## src/rtl/qpsk_pkg.sv

```systemverilog
// rtl/qpsk_pkg.sv - shared types and constants for the QPSK symbol framer
package qpsk_pkg;

  typedef enum logic [1:0] {
    ST_IDLE,
    ST_PREAMBLE,
    ST_SYNC,
    ST_PAYLOAD
  } state_t;

  localparam logic [1:0]  SYM_PRE_A         = 2'b00;
  localparam logic [1:0]  SYM_PRE_B         = 2'b10;
  localparam logic [15:0] DEFAULT_SYNC_WORD = 16'hD391;

  // Bit pair idx of a 16-bit word, MSB pair first (idx 0 -> [15:14]).
  function automatic logic [1:0] pair_of_word(input logic [15:0] w, input logic [2:0] idx);
    return 2'(w >> {~idx, 1'b0});
  endfunction

  // Bit pair idx of a byte, MSB pair first (idx 0 -> [7:6]).
  function automatic logic [1:0] pair_of_byte(input logic [7:0] b, input logic [1:0] idx);
    return 2'(b >> {~idx, 1'b0});
  endfunction

endpackage

```

## src/rtl/qpsk_byte_fifo.sv

```systemverilog
// rtl/qpsk_byte_fifo.sv - single-clock show-ahead FIFO with count and registered ready
module qpsk_byte_fifo #(
  parameter int DEPTH = 16,
  parameter int WIDTH = 9,
  localparam int AW = $clog2(DEPTH),
  localparam int CW = AW + 1
) (
  input  logic             clk,
  input  logic             reset,
  input  logic             wr_en,
  input  logic [WIDTH-1:0] wr_data,
  input  logic             rd_en,
  output logic [WIDTH-1:0] rd_data,
  output logic             full,
  output logic             empty,
  output logic [CW-1:0]    count,
  output logic             ready
);

  logic [WIDTH-1:0] mem [DEPTH];
  logic [AW-1:0]    wr_ptr;
  logic [AW-1:0]    rd_ptr;
  logic             do_wr;
  logic             do_rd;
  logic [CW-1:0]    count_next;

  assign full       = (count == CW'(DEPTH));
  assign empty      = (count == '0);
  assign do_rd      = rd_en && !empty;
  assign do_wr      = wr_en && (!full || do_rd);
  assign count_next = count + CW'(do_wr) - CW'(do_rd);
  assign rd_data    = mem[rd_ptr];

  always_ff @(posedge clk or negedge reset) begin
    if (!reset) begin
      wr_ptr <= '0;
      rd_ptr <= '0;
      count  <= '0;
      ready  <= 1'b0;
    end else begin
      if (do_wr) wr_ptr <= wr_ptr + AW'(1);
      if (do_rd) rd_ptr <= rd_ptr + AW'(1);
      count <= count_next;
      // Ready tracks the post-update count so it is never stale by a cycle.
      ready <= (count_next != CW'(DEPTH));
    end
  end

  always_ff @(posedge clk) begin
    if (do_wr) mem[wr_ptr] <= wr_data;
  end

endmodule

```

## src/rtl/qpsk_symbol_framer.sv

```systemverilog
// rtl/qpsk_symbol_framer.sv - byte-to-QPSK-symbol framer: preamble, sync word, payload
module qpsk_symbol_framer
  import qpsk_pkg::*;
#(
  parameter int          PREAMBLE_SYMS = 16,
  parameter logic [15:0] SYNC_WORD     = DEFAULT_SYNC_WORD,
  parameter int          FIFO_DEPTH    = 16,
  parameter int          START_THRESH  = 4
) (
  input  logic       clk,
  input  logic       reset,
  input  logic [7:0] s_data,
  input  logic       s_valid,
  input  logic       s_last,
  output logic       s_ready,
  input  logic       mod_req,
  output logic [1:0] symbol_out,
  output logic       symbol_en,
  output logic       busy,
  output logic       frame_done,
  output logic       underrun
);

  localparam int CW = $clog2(FIFO_DEPTH) + 1;

  state_t     state_q;
  state_t     state_d;
  logic [4:0] pre_cnt;
  logic [2:0] sync_cnt;
  logic [1:0] pair_idx;
  logic [7:0] cur_byte;
  logic       cur_last;
  logic [CW-1:0] last_cnt;

  logic          wr_fire;
  logic          pop;
  logic [8:0]    fifo_q;
  logic          fifo_full;
  logic          fifo_empty;
  logic [CW-1:0] fifo_count;
  logic          start;

  logic [1:0] sym_d;
  logic       en_d;
  logic       done_d;
  logic       underrun_d;
  logic       need_byte;
  logic [4:0] pre_d;
  logic [2:0] sync_d;
  logic [1:0] pair_d;

  assign wr_fire = s_valid && s_ready && !fifo_full;

  qpsk_byte_fifo #(
    .DEPTH (FIFO_DEPTH),
    .WIDTH (9)
  ) u_fifo (
    .clk     (clk),
    .reset   (reset),
    .wr_en   (wr_fire),
    .wr_data ({s_last, s_data}),
    .rd_en   (pop),
    .rd_data (fifo_q),
    .full    (fifo_full),
    .empty   (fifo_empty),
    .count   (fifo_count),
    .ready   (s_ready)
  );

  // A buffered last-flagged byte means a whole frame is ready, regardless of threshold.
  assign start = (last_cnt != '0) || (fifo_count >= CW'(START_THRESH));

  always_ff @(posedge clk or negedge reset) begin
    if (!reset) state_q <= ST_IDLE;
    else        state_q <= state_d;
  end

  always_comb begin
    state_d = state_q;
    if (mod_req) begin
      case (state_q)
        ST_IDLE:     if (start) state_d = ST_PREAMBLE;
        ST_PREAMBLE: if (pre_cnt == 5'(PREAMBLE_SYMS - 1)) state_d = ST_SYNC;
        ST_SYNC:     if (sync_cnt == 3'd7) state_d = fifo_empty ? ST_IDLE : ST_PAYLOAD;
        ST_PAYLOAD:  if (pair_idx == 2'd3 && (cur_last || fifo_empty)) state_d = ST_IDLE;
        default:     state_d = ST_IDLE;
      endcase
    end
  end

  always_comb begin
    sym_d      = symbol_out;
    en_d       = symbol_en;
    done_d     = 1'b0;
    underrun_d = 1'b0;
    need_byte  = 1'b0;
    pop        = 1'b0;
    pre_d      = pre_cnt;
    sync_d     = sync_cnt;
    pair_d     = pair_idx;
    if (mod_req) begin
      case (state_q)
        ST_IDLE: begin
          if (start) begin
            sym_d = SYM_PRE_A;
            en_d  = 1'b1;
          end
        end
        ST_PREAMBLE: begin
          if (pre_cnt == 5'(PREAMBLE_SYMS - 1)) begin
            sym_d = pair_of_word(SYNC_WORD, 3'd0);
          end else begin
            sym_d = pre_cnt[0] ? SYM_PRE_A : SYM_PRE_B;
            pre_d = pre_cnt + 5'd1;
          end
        end
        ST_SYNC: begin
          if (sync_cnt == 3'd7) begin
            need_byte = 1'b1;
          end else begin
            sym_d  = pair_of_word(SYNC_WORD, sync_cnt + 3'd1);
            sync_d = sync_cnt + 3'd1;
          end
        end
        ST_PAYLOAD: begin
          if (pair_idx != 2'd3) begin
            sym_d  = pair_of_byte(cur_byte, pair_idx + 2'd1);
            pair_d = pair_idx + 2'd1;
          end else if (cur_last) begin
            sym_d  = 2'b00;
            en_d   = 1'b0;
            done_d = 1'b1;
          end else begin
            need_byte = 1'b1;
          end
        end
        default: begin
          sym_d = 2'b00;
          en_d  = 1'b0;
        end
      endcase
      if (need_byte) begin
        if (fifo_empty) begin
          sym_d      = 2'b00;
          en_d       = 1'b0;
          underrun_d = 1'b1;
        end else begin
          pop    = 1'b1;
          sym_d  = fifo_q[7:6];
          en_d   = 1'b1;
          pair_d = 2'd0;
        end
      end
    end
  end

  always_ff @(posedge clk or negedge reset) begin
    if (!reset) begin
      symbol_out <= 2'b00;
      symbol_en  <= 1'b0;
      frame_done <= 1'b0;
      underrun   <= 1'b0;
      busy       <= 1'b0;
      pre_cnt    <= '0;
      sync_cnt   <= '0;
      pair_idx   <= '0;
      cur_byte   <= '0;
      cur_last   <= 1'b0;
      last_cnt   <= '0;
    end else begin
      symbol_out <= sym_d;
      symbol_en  <= en_d;
      frame_done <= done_d;
      underrun   <= underrun_d;
      busy       <= (state_d != ST_IDLE);
      if (state_d != state_q) begin
        pre_cnt  <= '0;
        sync_cnt <= '0;
        pair_idx <= '0;
      end else begin
        pre_cnt  <= pre_d;
        sync_cnt <= sync_d;
        pair_idx <= pair_d;
      end
      if (pop) begin
        cur_byte <= fifo_q[7:0];
        cur_last <= fifo_q[8];
      end
      last_cnt <= last_cnt + CW'(wr_fire && s_last) - CW'(pop && fifo_q[8]);
    end
  end

endmodule

```

## config.mk

```make
export PLATFORM = ihp-sg13g2
export DESIGN_NAME = qpsk_symbol_framer
export DESIGN_NICKNAME = d
export VERILOG_FILES = /design/src/rtl/qpsk_pkg.sv /design/src/rtl/qpsk_byte_fifo.sv /design/src/rtl/qpsk_symbol_framer.sv
export SDC_FILE = /design/constraint.sdc
export NUM_CORES = 1
export LEC_CHECK = 0
export BUFFER_PORTS_ARGS = -buffer_cell sg13g2_buf_2
export CORE_UTILIZATION = 45
export CTS_CLUSTER_DIAMETER = 60
export DETAILED_ROUTE_END_ITERATION = 12
export PLACE_DENSITY = 0.63
export SLEW_MARGIN = 20
export SYNTH_ARGS = -nofsm -noshare
export SYNTH_HDL_FRONTEND = slang
export SYNTH_SLANG_ARGS = --single-unit
```

## constraint.sdc

```tcl
create_clock -name clk -period 2.55 [get_ports clk]
set_clock_uncertainty 0.05 [all_clocks]
set_input_delay 0.51 -clock clk [delete_from_list [all_inputs] [get_ports clk]]
set_output_delay 0.51 -clock clk [all_outputs]
set_load 0.01 [all_outputs]
```

==> impl_metrics.env, run 1 <==
export IMPL_synth_common_cells="188 x dfrbpq_1, 161 x mux2_1, 43 x mux4_1"
export IMPL_tightest_slew_ns=0.442
export IMPL_nWellTaps=0
export IMPL_hpwlAfterDp_um=20200
export IMPL_gr_total_overflow=0
export IMPL_core_area_um2=36300
export IMPL_areaGrowthSynthToFinish_pct=14.4
export IMPL_die_w_um=227
export IMPL_ir_drop_uv=5700
export IMPL_fill_cells=1876
export IMPL_max_freq_ghz=0.562
export IMPL_drv_fanout=1
export IMPL_drt_iter0_drc=256
export IMPL_worst_path_largest_cell_delay_ns=0.26
export IMPL_gp_congestion=0.447
export IMPL_synthCells=672
export IMPL_crit_arrival_ns=1.97
export IMPL_synth_seq_area_share=0.553
export IMPL_cap_viol_max_count=0
export IMPL_ys_warn_count=1
export IMPL_synthFlopType="dfrbpq_1"
export IMPL_path_cells="buf_1 -> and3_2 -> nor2b_2 -> o21ai_1 -> a21oi_2 -> mux2_1 -> xor2_1"
export IMPL_portBuffers=19
export IMPL_root_buffer="buf_8"
export IMPL_required_ns=2.74
export IMPL_p_per_area_nw_per_um2=614
export IMPL_cts_resized=0
export IMPL_vias_per_cell=6.17
export IMPL_drc=0
export IMPL_synth_seq_cells=188
export IMPL_diodes=0
export IMPL_grt_pass1_wl_um=41600
export IMPL_rows=50
export IMPL_hold_path_class="flop to flop"
export IMPL_grt_max_degree=17
export IMPL_synth_avg_cell_area_um2=24.8
export IMPL_cp_max_fo=8
export IMPL_drive_above_1_share=0.0985
export IMPL_ioPinCount=20
export IMPL_die_h_um=227
export IMPL_tns_ns=0
export IMPL_fin_crit_sh=0.698
export IMPL_cts_buffers=49
export IMPL_start_kind="flop"
export IMPL_postCtsSetupRepairBufs=0
export IMPL_start_util=0.459
export IMPL_violations="fanout limit"
export IMPL_synthSimpleGateAreaFrac=0.0706
export IMPL_synthTopCellsByArea="dfrbpq_1 55%, mux2_1 18%, mux4_1 9.8%"
export IMPL_relSlewSlack=0.824
export IMPL_synth_most_common_cell="dfrbpq_1"
export IMPL_synth_top_area_share=0.553
export IMPL_placed_area_um2=17500
export IMPL_cts_hold_fix_buffers=0
export IMPL_htreeDepth=5
export IMPL_cts_tree="done"
export IMPL_stdcell_area_um2=19000
export IMPL_synth_area_mux_share=0.274
export IMPL_leakage_nw=1210
export IMPL_firstDrtPassIters=4
export IMPL_antenna_found_initial=0
export IMPL_clk_latency_ns=0.37
export IMPL_synth_compound_area_frac=0.0296
export IMPL_multiInputGateArea_um2=6520
export IMPL_rsz0062_at_grt="false"
export IMPL_routed_via_count=5451
export IMPL_setup_viol=0
export IMPL_seq_area_um2=9210
export IMPL_synth_xor_area_share=0.0174
export IMPL_netlist_area_um2=16700
export IMPL_cts_reportedPaths_clkPinSlew_ns=0.03
export IMPL_slew_viol_final=0
export IMPL_crit_path_end_kind="flop"
export IMPL_cts_buffer_depth=3
export IMPL_clock_sinks=188
export IMPL_synth_comb_area_leader="multiplexers"
export IMPL_drtAntennaViolNets=0
export IMPL_grt_use_total=0.0701
export IMPL_slowest_stage="a21oi_2"
export IMPL_nNetsFinal=894
export IMPL_wirelength_um=26600
export IMPL_grt_pass1_vias=5948
export IMPL_synth_cell_types=39
export IMPL_yosys_area_top_type="dfrbpq_1"
export IMPL_die_area_um2=51700
export IMPL_wire_per_inst_um=30.1
export IMPL_status="complete, but fails checks"
export IMPL_crit_type="flop to flop"
export IMPL_period_needed_ns=1.78
export IMPL_finalHoldViolCount=0
## worst paths after layout
check,from,cells after the start,end,slack [ns]
min reg2reg,symbol_out[0],2,symbol_out[0],0.23
min,symbol_out[0],2,symbol_out[0],0.23
max,state_q[0],7,last_cnt[1],0.77
min in group asynchronous,reset,1,underrun,0.31
max reg2reg,state_q[0],7,last_cnt[1],0.77
max in group asynchronous,reset,3,pre_cnt[2],1.62
## through the flow
stage	power (W)	setup WS [ns]	util	cells	hold WS, ns
2_1_floorplan	0.00849	0.981	-	815	0.210
3_3_place_gp	0.00889	0.567	0.483	830	0.229
3_5_place_dp	0.00897	0.542	0.483	830	0.227
4_1_cts	0.0118	0.749	0.525	883	0.234
5_1_grt	0.0122	0.610	0.525	883	0.253
6_report	0.0117	0.770	0.525	883	0.232
## area by class of cell
| type | count | share of cell area |
|---|---|---|
| clock inverter | 4 | 0.00114 |
| inverter | 14 | 0.00410 |
| timing repair buffer | 87 | 0.0351 |
| multi-input combinational | 397 | 0.342 |
| sequential | 188 | 0.484 |
| tie | 144 | 0.0549 |
| clock buffer | 49 | 0.0790 |
## power breakdown
part	switching [W]	internal [W]
Sequential	0.000588	0.00577
Clock	0.000907	0.00187
Combinational	0.000975	0.00159
## kinds of logic (layout without fill, tap and decap cells)
group | Yosys count | after routing
muxes | 204 | 204
DFF | 188 | 188
and+or+nand+nor | 125 | 125
buffers and inverters | 86 | 154
AOI/OAI and AO/OA | 48 | 48
xor gates and xnor gates | 20 | 20
other | 1 | 144
## layout by cell type, fill, tap and decap left out
master	instances
a21oi_2	3
a22oi_1	5
a21oi_1	13
nor2_2	4
nand2b_1	4
nor2b_1	11
buf_2	20
buf_1	67
nand2_1	31
or3_1	1
xnor2_1	15
mux4_1	43
nor3_2	3
or4_1	1
nand3b_1	3
a21o_1	3
nand2_2	1
tiehi	144
or2_1	1
buf_16	16
nor4_1	2
dfrbpq_1	188
inv_2	1
a221oi_1	4
inv_1	17
nor2_1	19
o21ai_1	20
nand3_1	12
nor2b_2	2
buf_8	33
nor3_1	12
and2_1	2
mux2_1	161
and3_2	3
and4_1	7
xor2_1	5
nor4_2	1
nand4_1	5
## routing by layer
layer   routed length [um]  global-route usage  up-vias
Metal1                   -                   -     2894
Metal2               14200               0.170     2480
Metal5                   7                   0        -
Metal3               12000               0.115       74
Metal4                 368                   0        3
## worst max-delay path: cells and delay by family (launching register included)
family / cells / cell delay, ns
buffers and inverters: 1 / 0.20
AOI/OAI and AO/OA: 2 / 0.50
and+or+nand+nor: 2 / 0.35
xor gates and xnor gates: 1 / 0.10
DFF: 1 / 0.23
muxes: 1 / 0.22
## registers in the layout, indices dropped and copies added (netlist names), 3 cells and up
name           count
cur_byte           6
last_cnt           5
pre_cnt            5
sync_cnt           3
u_fifo.count       5
u_fifo.mem       144
u_fifo.rd_ptr      4
u_fifo.wr_ptr      4
Power figures use the tool's default switching activity.
==> run 2, diff against run 1 <==
Settings changed: ABC_AREA set to 1, PLACE_DENSITY 0.63 to 0.65.
Clock period 2.55 ns to 1.5 ns, I/O delays scaled along.
==> run 2 against run 1 <==
- the flow finishes with violations (fanout limit, setup timing)
- sequential cell count is the same
- combinational power grew 120%
- register-to-register slack lost 0.90 ns
- critical endpoint is now u_fifo.ready
- largest power group unchanged
==> impl_metrics.env, run 2 <==
export IMPL_routed_via_count=8084
export IMPL_gp_congestion=0.459
export IMPL_fin_util=0.579
export IMPL_hpwlAfterDp_um=25000
export IMPL_fin_crit_sh=1.09
export IMPL_crit_path_end_kind="flop"
export IMPL_die_area_um2=51300
export IMPL_top_regs="u_fifo.mem x144, cur_byte x6"
export IMPL_portBuffers=19
export IMPL_die_w_um=227
export IMPL_grt_pass1_vias=8286
export IMPL_crit_arrival_ns=1.84
export IMPL_cp_max_fo=5
export IMPL_grt_use_total=0.0882
export IMPL_finalHoldViolCount=0
export IMPL_timing_final_ws_setup_ns=-0.128
export IMPL_start_util=0.457
export IMPL_root_buffer="buf_8"
export IMPL_ioPinCount=20
export IMPL_cts_tree="done"
export IMPL_cts_buffers=49
export IMPL_core_area_um2=36100
export IMPL_drive_above_1_share=0.149
export IMPL_areaGrowthSynthToFinish_pct=26.7
export IMPL_period_needed_ns=1.63
export IMPL_vias_per_cell=5.75
export IMPL_p_per_area_nw_per_um2=1010
export IMPL_grt_pass1_wl_um=53000
export IMPL_wire_per_inst_um=24.2
export IMPL_relSlewSlack=0.824
export IMPL_status="complete, but fails checks"
export IMPL_largest_reg_flops=144
export IMPL_antenna_found_initial=0
export IMPL_final_cell_mix="213 x nand2_1, 186 x o21ai_1, 185 x dfrbpq_1, 151 x buf_1, 144 x tiehi"
export IMPL_hold_path_class="input port to flop"
export IMPL_leakage_nw=1070
export IMPL_violations="fanout limit, setup timing"
export IMPL_gr_total_overflow=0
export IMPL_rows=50
export IMPL_cts_buffer_depth=3
export IMPL_ir_drop_uv=19800
export IMPL_nNetsFinal=1415
export IMPL_synth_comb_area_leader="simple AND/OR/NAND/NOR gates"
export IMPL_wirelength_um=33900
export IMPL_clk_latency_ns=0.38
export IMPL_synth_compound_area_frac=0.144
export IMPL_htreeDepth=5
export IMPL_synth_avg_cell_area_um2=15.7
export IMPL_yosys_area_top_type="dfrbpq_1"
export IMPL_synth_common_cells="235 x nand2_1, 188 x dfrbpq_1, 186 x o21ai_1"
export IMPL_ys_warn_count=1
export IMPL_die_h_um=227
export IMPL_netlist_area_um2=16500
export IMPL_drtAntennaViolNets=0
export IMPL_drv_fanout=1
export IMPL_synthFlopType="dfrbpq_1"
export IMPL_grt_max_degree=17
export IMPL_fill_cells=1947
export IMPL_diodes=0
export IMPL_start_kind="flop"
export IMPL_max_freq_ghz=0.614
export IMPL_synth_xor_area_share=0.0176
export IMPL_top_register="u_fifo.mem"
export IMPL_final_common_cell="nand2_1"
export IMPL_cap_viol_max_count=0
export IMPL_crit_type="flop to flop"
export IMPL_drc=0
export IMPL_synth_seq_area_share=0.558
export IMPL_tightest_slew_ns=0.440
export IMPL_setup_viol=25
export IMPL_synth_area_mux_share=0
export IMPL_synth_top_area_share=0.558
export IMPL_cts_reportedPaths_clkPinSlew_ns=0.03
export IMPL_drt_iter0_drc=369
export IMPL_synth_seq_cells=188
export IMPL_synth_cell_types=30
export IMPL_nWellTaps=0
export IMPL_slew_viol_final=0
export IMPL_synthSimpleGateAreaFrac=0.221
export IMPL_synthCells=1049
export IMPL_synth_most_common_cell="nand2_1"
export IMPL_synthTopCellsByArea="dfrbpq_1 56%, nand2_1 10%, o21ai_1 10%"
export IMPL_rsz0062_at_grt="true"
export IMPL_firstDrtPassIters=4
export IMPL_clock_sinks=188
export IMPL_tns_ns=-1.04
export IMPL_required_ns=1.71
## run 2: cell count changes after synthesis, sizes merged, moves of 44 or more
| cell | before | now |
|---|---|---|
| inv | 14 | 58 |
| nand2 | 32 | 244 |
| nand3 | 12 | 78 |
| nand2b | 4 | 53 |
| mux2 | 161 | 0 |
| o21ai | 20 | 186 |
## run 2: power breakdown
group / switching [W] / internal [W]
Combinational: 0.00329 / 0.00244
Clock: 0.00159 / 0.00318
Sequential: 0.000792 / 0.00986
## run 2: routing by layer
layer | routed length [um] | track usage | vias to the layer above | share of wire
Metal1 | - | - | 4211 | -
Metal2 | 17600 | 0.215 | 3658 | 0.52
Metal3 | 15000 | 0.143 | 210 | 0.44
Metal4 | 1280 | 0.00179 | 5 | 0.038
Metal5 | 50 | 0 | - | 0.0015
## run 2: cell type report
cell class | count | area [um2] | area share
Tie cell | 144 | 1050 | 0.0500
Sequential cell | 188 | 9220 | 0.441
Multi-Input combinational cell | 722 | 6540 | 0.313
Clock inverter | 4 | 21.8 | 0.00104
Timing Repair Buffer | 239 | 2240 | 0.107
Inverter | 58 | 336 | 0.0160
Clock buffer | 50 | 1510 | 0.0723
## run 2: worst paths after layout
| kind | startpoint | endpoint | slack [ns] | depth (start not counted) |
|---|---|---|---|---|
| worst max-delay path | state_q[1] | u_fifo.ready | -0.13 | 14 |
| min in group asynchronous | reset | state_q[0] | 0.27 | 2 |
| max in group asynchronous | reset | u_fifo.rd_ptr[0] | 0.97 | 2 |
| worst max register to register | state_q[1] | u_fifo.ready | -0.13 | 14 |
| worst min-delay path | s_data[0] | u_fifo.mem[15][0] | 0.09 | 3 |
| worst min register to register | pre_cnt[4] | pre_cnt[4] | 0.23 | 1 |
## run 2: through the flow
step	worst slack, ns	area (um2)	power (W)	hold WS [ns]	cells
2_1_floorplan	-0.151	17600	0.0140	0.207	1192
3_3_place_gp	-0.0747	18800	0.0158	0.219	1329
3_5_place_dp	-0.142	18800	0.0159	0.219	1330
4_1_cts	-0.106	20700	0.0209	0.0674	1409
5_1_grt	-0.251	20900	0.0222	0.0751	1405
6_report	-0.128	20900	0.0211	0.0878	1405
## run 2: timing repair
| action | 4_1_cts | 5_1_grt |
|---|---|---|
| hold buffers | 0 | 0 |
| pin swaps | 15 | 18 |
| setup endpoints to repair | 79 | 105 |
| gates resized for setup | 39 | 61 |
| gates cloned | 0 | 0 |
| setup buffers | 30 | 7 |
## run 2: logic make-up (layout without fill, tap and decap cells)
family	after synthesis	count (layout)
simple gates	449	449
flops	188	188
buf+inv	138	351
compound gates	253	253
other cells	1	144
xor+xnor	20	20
## run 2: worst max-delay path: stages, from the launching register on
cell and delay [ns]:
dfrbpq_2 0.22, nand2_2 0.07, inv_2 0.03, nand3_1 0.09, o21ai_1 0.15, nand2_2 0.08
nor2_2 0.12, nand2_2 0.09, xnor2_1 0.14, buf_1 0.09, xor2_1 0.10, nor2_1 0.10
nand2_2 0.07, nor2_2 0.06, nand2_2 0.04
==> run 3, diff against run 2 <==
Settings changed: SKIP_LAST_GASP set to 1.
==> run 3 against run 2 <==
- the flow still finishes with violations (fanout limit, setup timing)
- sequential share of layout area hardly changed
- combinational power hardly changed
- clock power hardly changed
- worst setup slack worse by 0.015 ns
- sequential cell count stayed put
- final area hardly changed
- non-clock buffer count is 6 higher
- utilization hardly changed
- routed wire length hardly changed
- first-iteration DRC count is 2.7% lower
- via count is 0.21% higher
- critical path type unchanged
- largest power group unchanged
==> impl_metrics.env, run 3 (synthesis gave the netlist of run 2 again) <==
export IMPL_portBuffers=19
export IMPL_crit_top_cell="nand2_2"
export IMPL_gp_congestion=0.459
export IMPL_clk_latency_ns=0.38
export IMPL_diodes=0
export IMPL_placedCellCount=1330
export IMPL_relSlewSlack=0.817
export IMPL_metal4_usage=0.00179
export IMPL_grt_max_degree=17
export IMPL_top_regs="u_fifo.mem x144, cur_byte x6"
export IMPL_firstDrtPassIters=6
export IMPL_drv_fanout=1
export IMPL_crit_type="flop to flop"
export IMPL_crit_path_end_kind="flop"
export IMPL_drive_above_1_share=0.145
export IMPL_cts_hold_fix_buffers=0
export IMPL_cts_tree="done"
export IMPL_slowest_stage="dfrbpq_2"
export IMPL_root_buffer="buf_8"
export IMPL_drc=0
export IMPL_wire_per_inst_um=24.0
export IMPL_tns_ns=-1.17
export IMPL_rsz0062_at_grt="true"
export IMPL_hold_slack_ns=0.0881
export IMPL_routed_via_count=8101
export IMPL_path_cells="nand2_2 -> inv_2 -> nand3_1 -> o21ai_1 -> nand2_2 -> nor2_2 -> nand2_2 -> xnor2_1 -> buf_1 -> xor2_1 -> nor2_1 -> nand2_2 -> nor2_2 -> nand2_2"
export IMPL_areaGrowthSynthToFinish_pct=26.7
export IMPL_total_power_w=0.0211
export IMPL_grt_use_total=0.0883
export IMPL_ioPinCount=20
export IMPL_finalHoldViolCount=0
export IMPL_top_register="u_fifo.mem"
export IMPL_setup_viol=17
export IMPL_use_metal2=0.215
export IMPL_clock_sinks=188
export IMPL_multiInputGateArea_um2=6520
export IMPL_antenna_found_initial=0
export IMPL_largest_reg_flops=144
export IMPL_core_area_um2=36100
export IMPL_ir_drop_uv=19700
export IMPL_timing_final_ws_setup_ns=-0.143
export IMPL_final_cells=1411
export IMPL_rows=50
export IMPL_nWellTaps=0
export IMPL_period_needed_ns=1.64
export IMPL_fin_crit_sh=1.10
export IMPL_drtAntennaViolNets=0
export IMPL_nNetsFinal=1421
export IMPL_cts_buffer_depth=3
export IMPL_crit_arrival_ns=1.85
export IMPL_seq_area_um2=9210
export IMPL_hold_path_class="input port to flop"
export IMPL_path_buf_inv=2
export IMPL_die_h_um=227
export IMPL_die_w_um=227
export IMPL_grt_util_metal3=0.143
export IMPL_cap_viol_max_count=0
export IMPL_leakage_nw=1070
export IMPL_cts_buffers=49
export IMPL_status="complete, but fails checks"
export IMPL_cts_reportedPaths_clkPinSlew_ns=0.03
export IMPL_drt_iter0_drc=359
export IMPL_grt_pass1_vias=8279
export IMPL_hpwlAfterDp_um=25000
export IMPL_start_kind="flop"
export IMPL_busiest_layer="Metal2"
export IMPL_die_area_um2=51300
export IMPL_wirelength_um=33900
export IMPL_p_per_area_nw_per_um2=1010
export IMPL_gr_total_overflow=0
export IMPL_max_freq_ghz=0.609
export IMPL_fill_cells=1938
export IMPL_start_util=0.457
export IMPL_slew_viol_final=0
export IMPL_htreeDepth=5
export IMPL_violations="fanout limit, setup timing"
export IMPL_worst_path_largest_cell_delay_ns=0.22
export IMPL_tightest_slew_ns=0.459
export IMPL_final_cell_mix="217 x nand2_1, 186 x o21ai_1, 186 x dfrbpq_1, 155 x buf_1, 144 x tiehi"
export IMPL_vias_per_cell=5.74
export IMPL_cp_max_fo=5
export IMPL_final_common_cell="nand2_1"
export IMPL_required_ns=1.71
export IMPL_grt_pass1_wl_um=53000
export IMPL_crit_family="simple AND/OR/NAND/NOR gates"
[run 3: changes by cell type in the layout (fill, tap and decap cells not counted)]
cell / before / now
buf_2: 50 / 52
buf_4: 24 / 26
nor2b_2: 2 / 1
dfrbpq_2: 3 / 2
dfrbpq_1: 185 / 186
nor2b_1: 9 / 10
nand2_1: 213 / 217
buf_8: 48 / 46
a21oi_2: 10 / 9
nand2_2: 31 / 27
buf_1: 151 / 155
a21oi_1: 31 / 32
[run 3: where the power goes]
part	switching, W	internal, W
Clock	0.00159	0.00318
Sequential	0.000789	0.00986
Combinational	0.00328	0.00244
[run 3: cell type report]
cell class	count	area share
inverters	58	0.0160
repair buffers	245	0.109
clock buffers	50	0.0722
flip-flops and latches	188	0.440
tie cells	144	0.0500
clock inverters	4	0.00104
multi-input cells	722	0.312
[run 3: final timing paths]
check,startpoint,endpoint,slack (ns),cells past startpoint
min in group asynchronous,reset,state_q[1],0.27,2
worst max register to register,state_q[1],u_fifo.ready,-0.14,14
worst min register to register,pre_cnt[4],pre_cnt[4],0.23,1
worst max-delay path,state_q[1],u_fifo.ready,-0.14,14
worst min-delay path,s_data[0],u_fifo.mem[15][0],0.09,3
max in group asynchronous,reset,u_fifo.rd_ptr[0],0.96,2
[run 3: layer usage]
| layer | part of all wire | wire [um] | vias up |
|---|---|---|---|
| Metal1 | - | - | 4226 |
| Metal2 | 0.51 | 17400 | 3649 |
| Metal3 | 0.44 | 15000 | 221 |
| Metal4 | 0.043 | 1450 | 5 |
| Metal5 | 0.0014 | 47 | - |
[run 3: worst register-to-register path, delay by kind of cell, from the launching register on]
family	cells	stage delay, ns
buf+inv	2	0.13
xor+xnor	2	0.24
compound gates	1	0.15
flops	1	0.22
simple gates	9	0.73
[run 3: repair_timing]
item / in CTS / in global routing
endpoints found under the hold margin: 0 / 0
setup buffers: 30 / 7
setup endpoints to repair: 79 / 105
pin swaps: 15 / 13
resized for setup: 38 / 56
[run 3: metrics by stage]
stage	setup slack (ns)	area (um2)	util
global placement	-0.0747	18800	0.520
CTS	-0.106	20600	0.572
detailed placement	-0.142	18800	0.520
floorplan	-0.151	17600	-
finish	-0.143	20900	0.579
global route	-0.252	20900	0.579
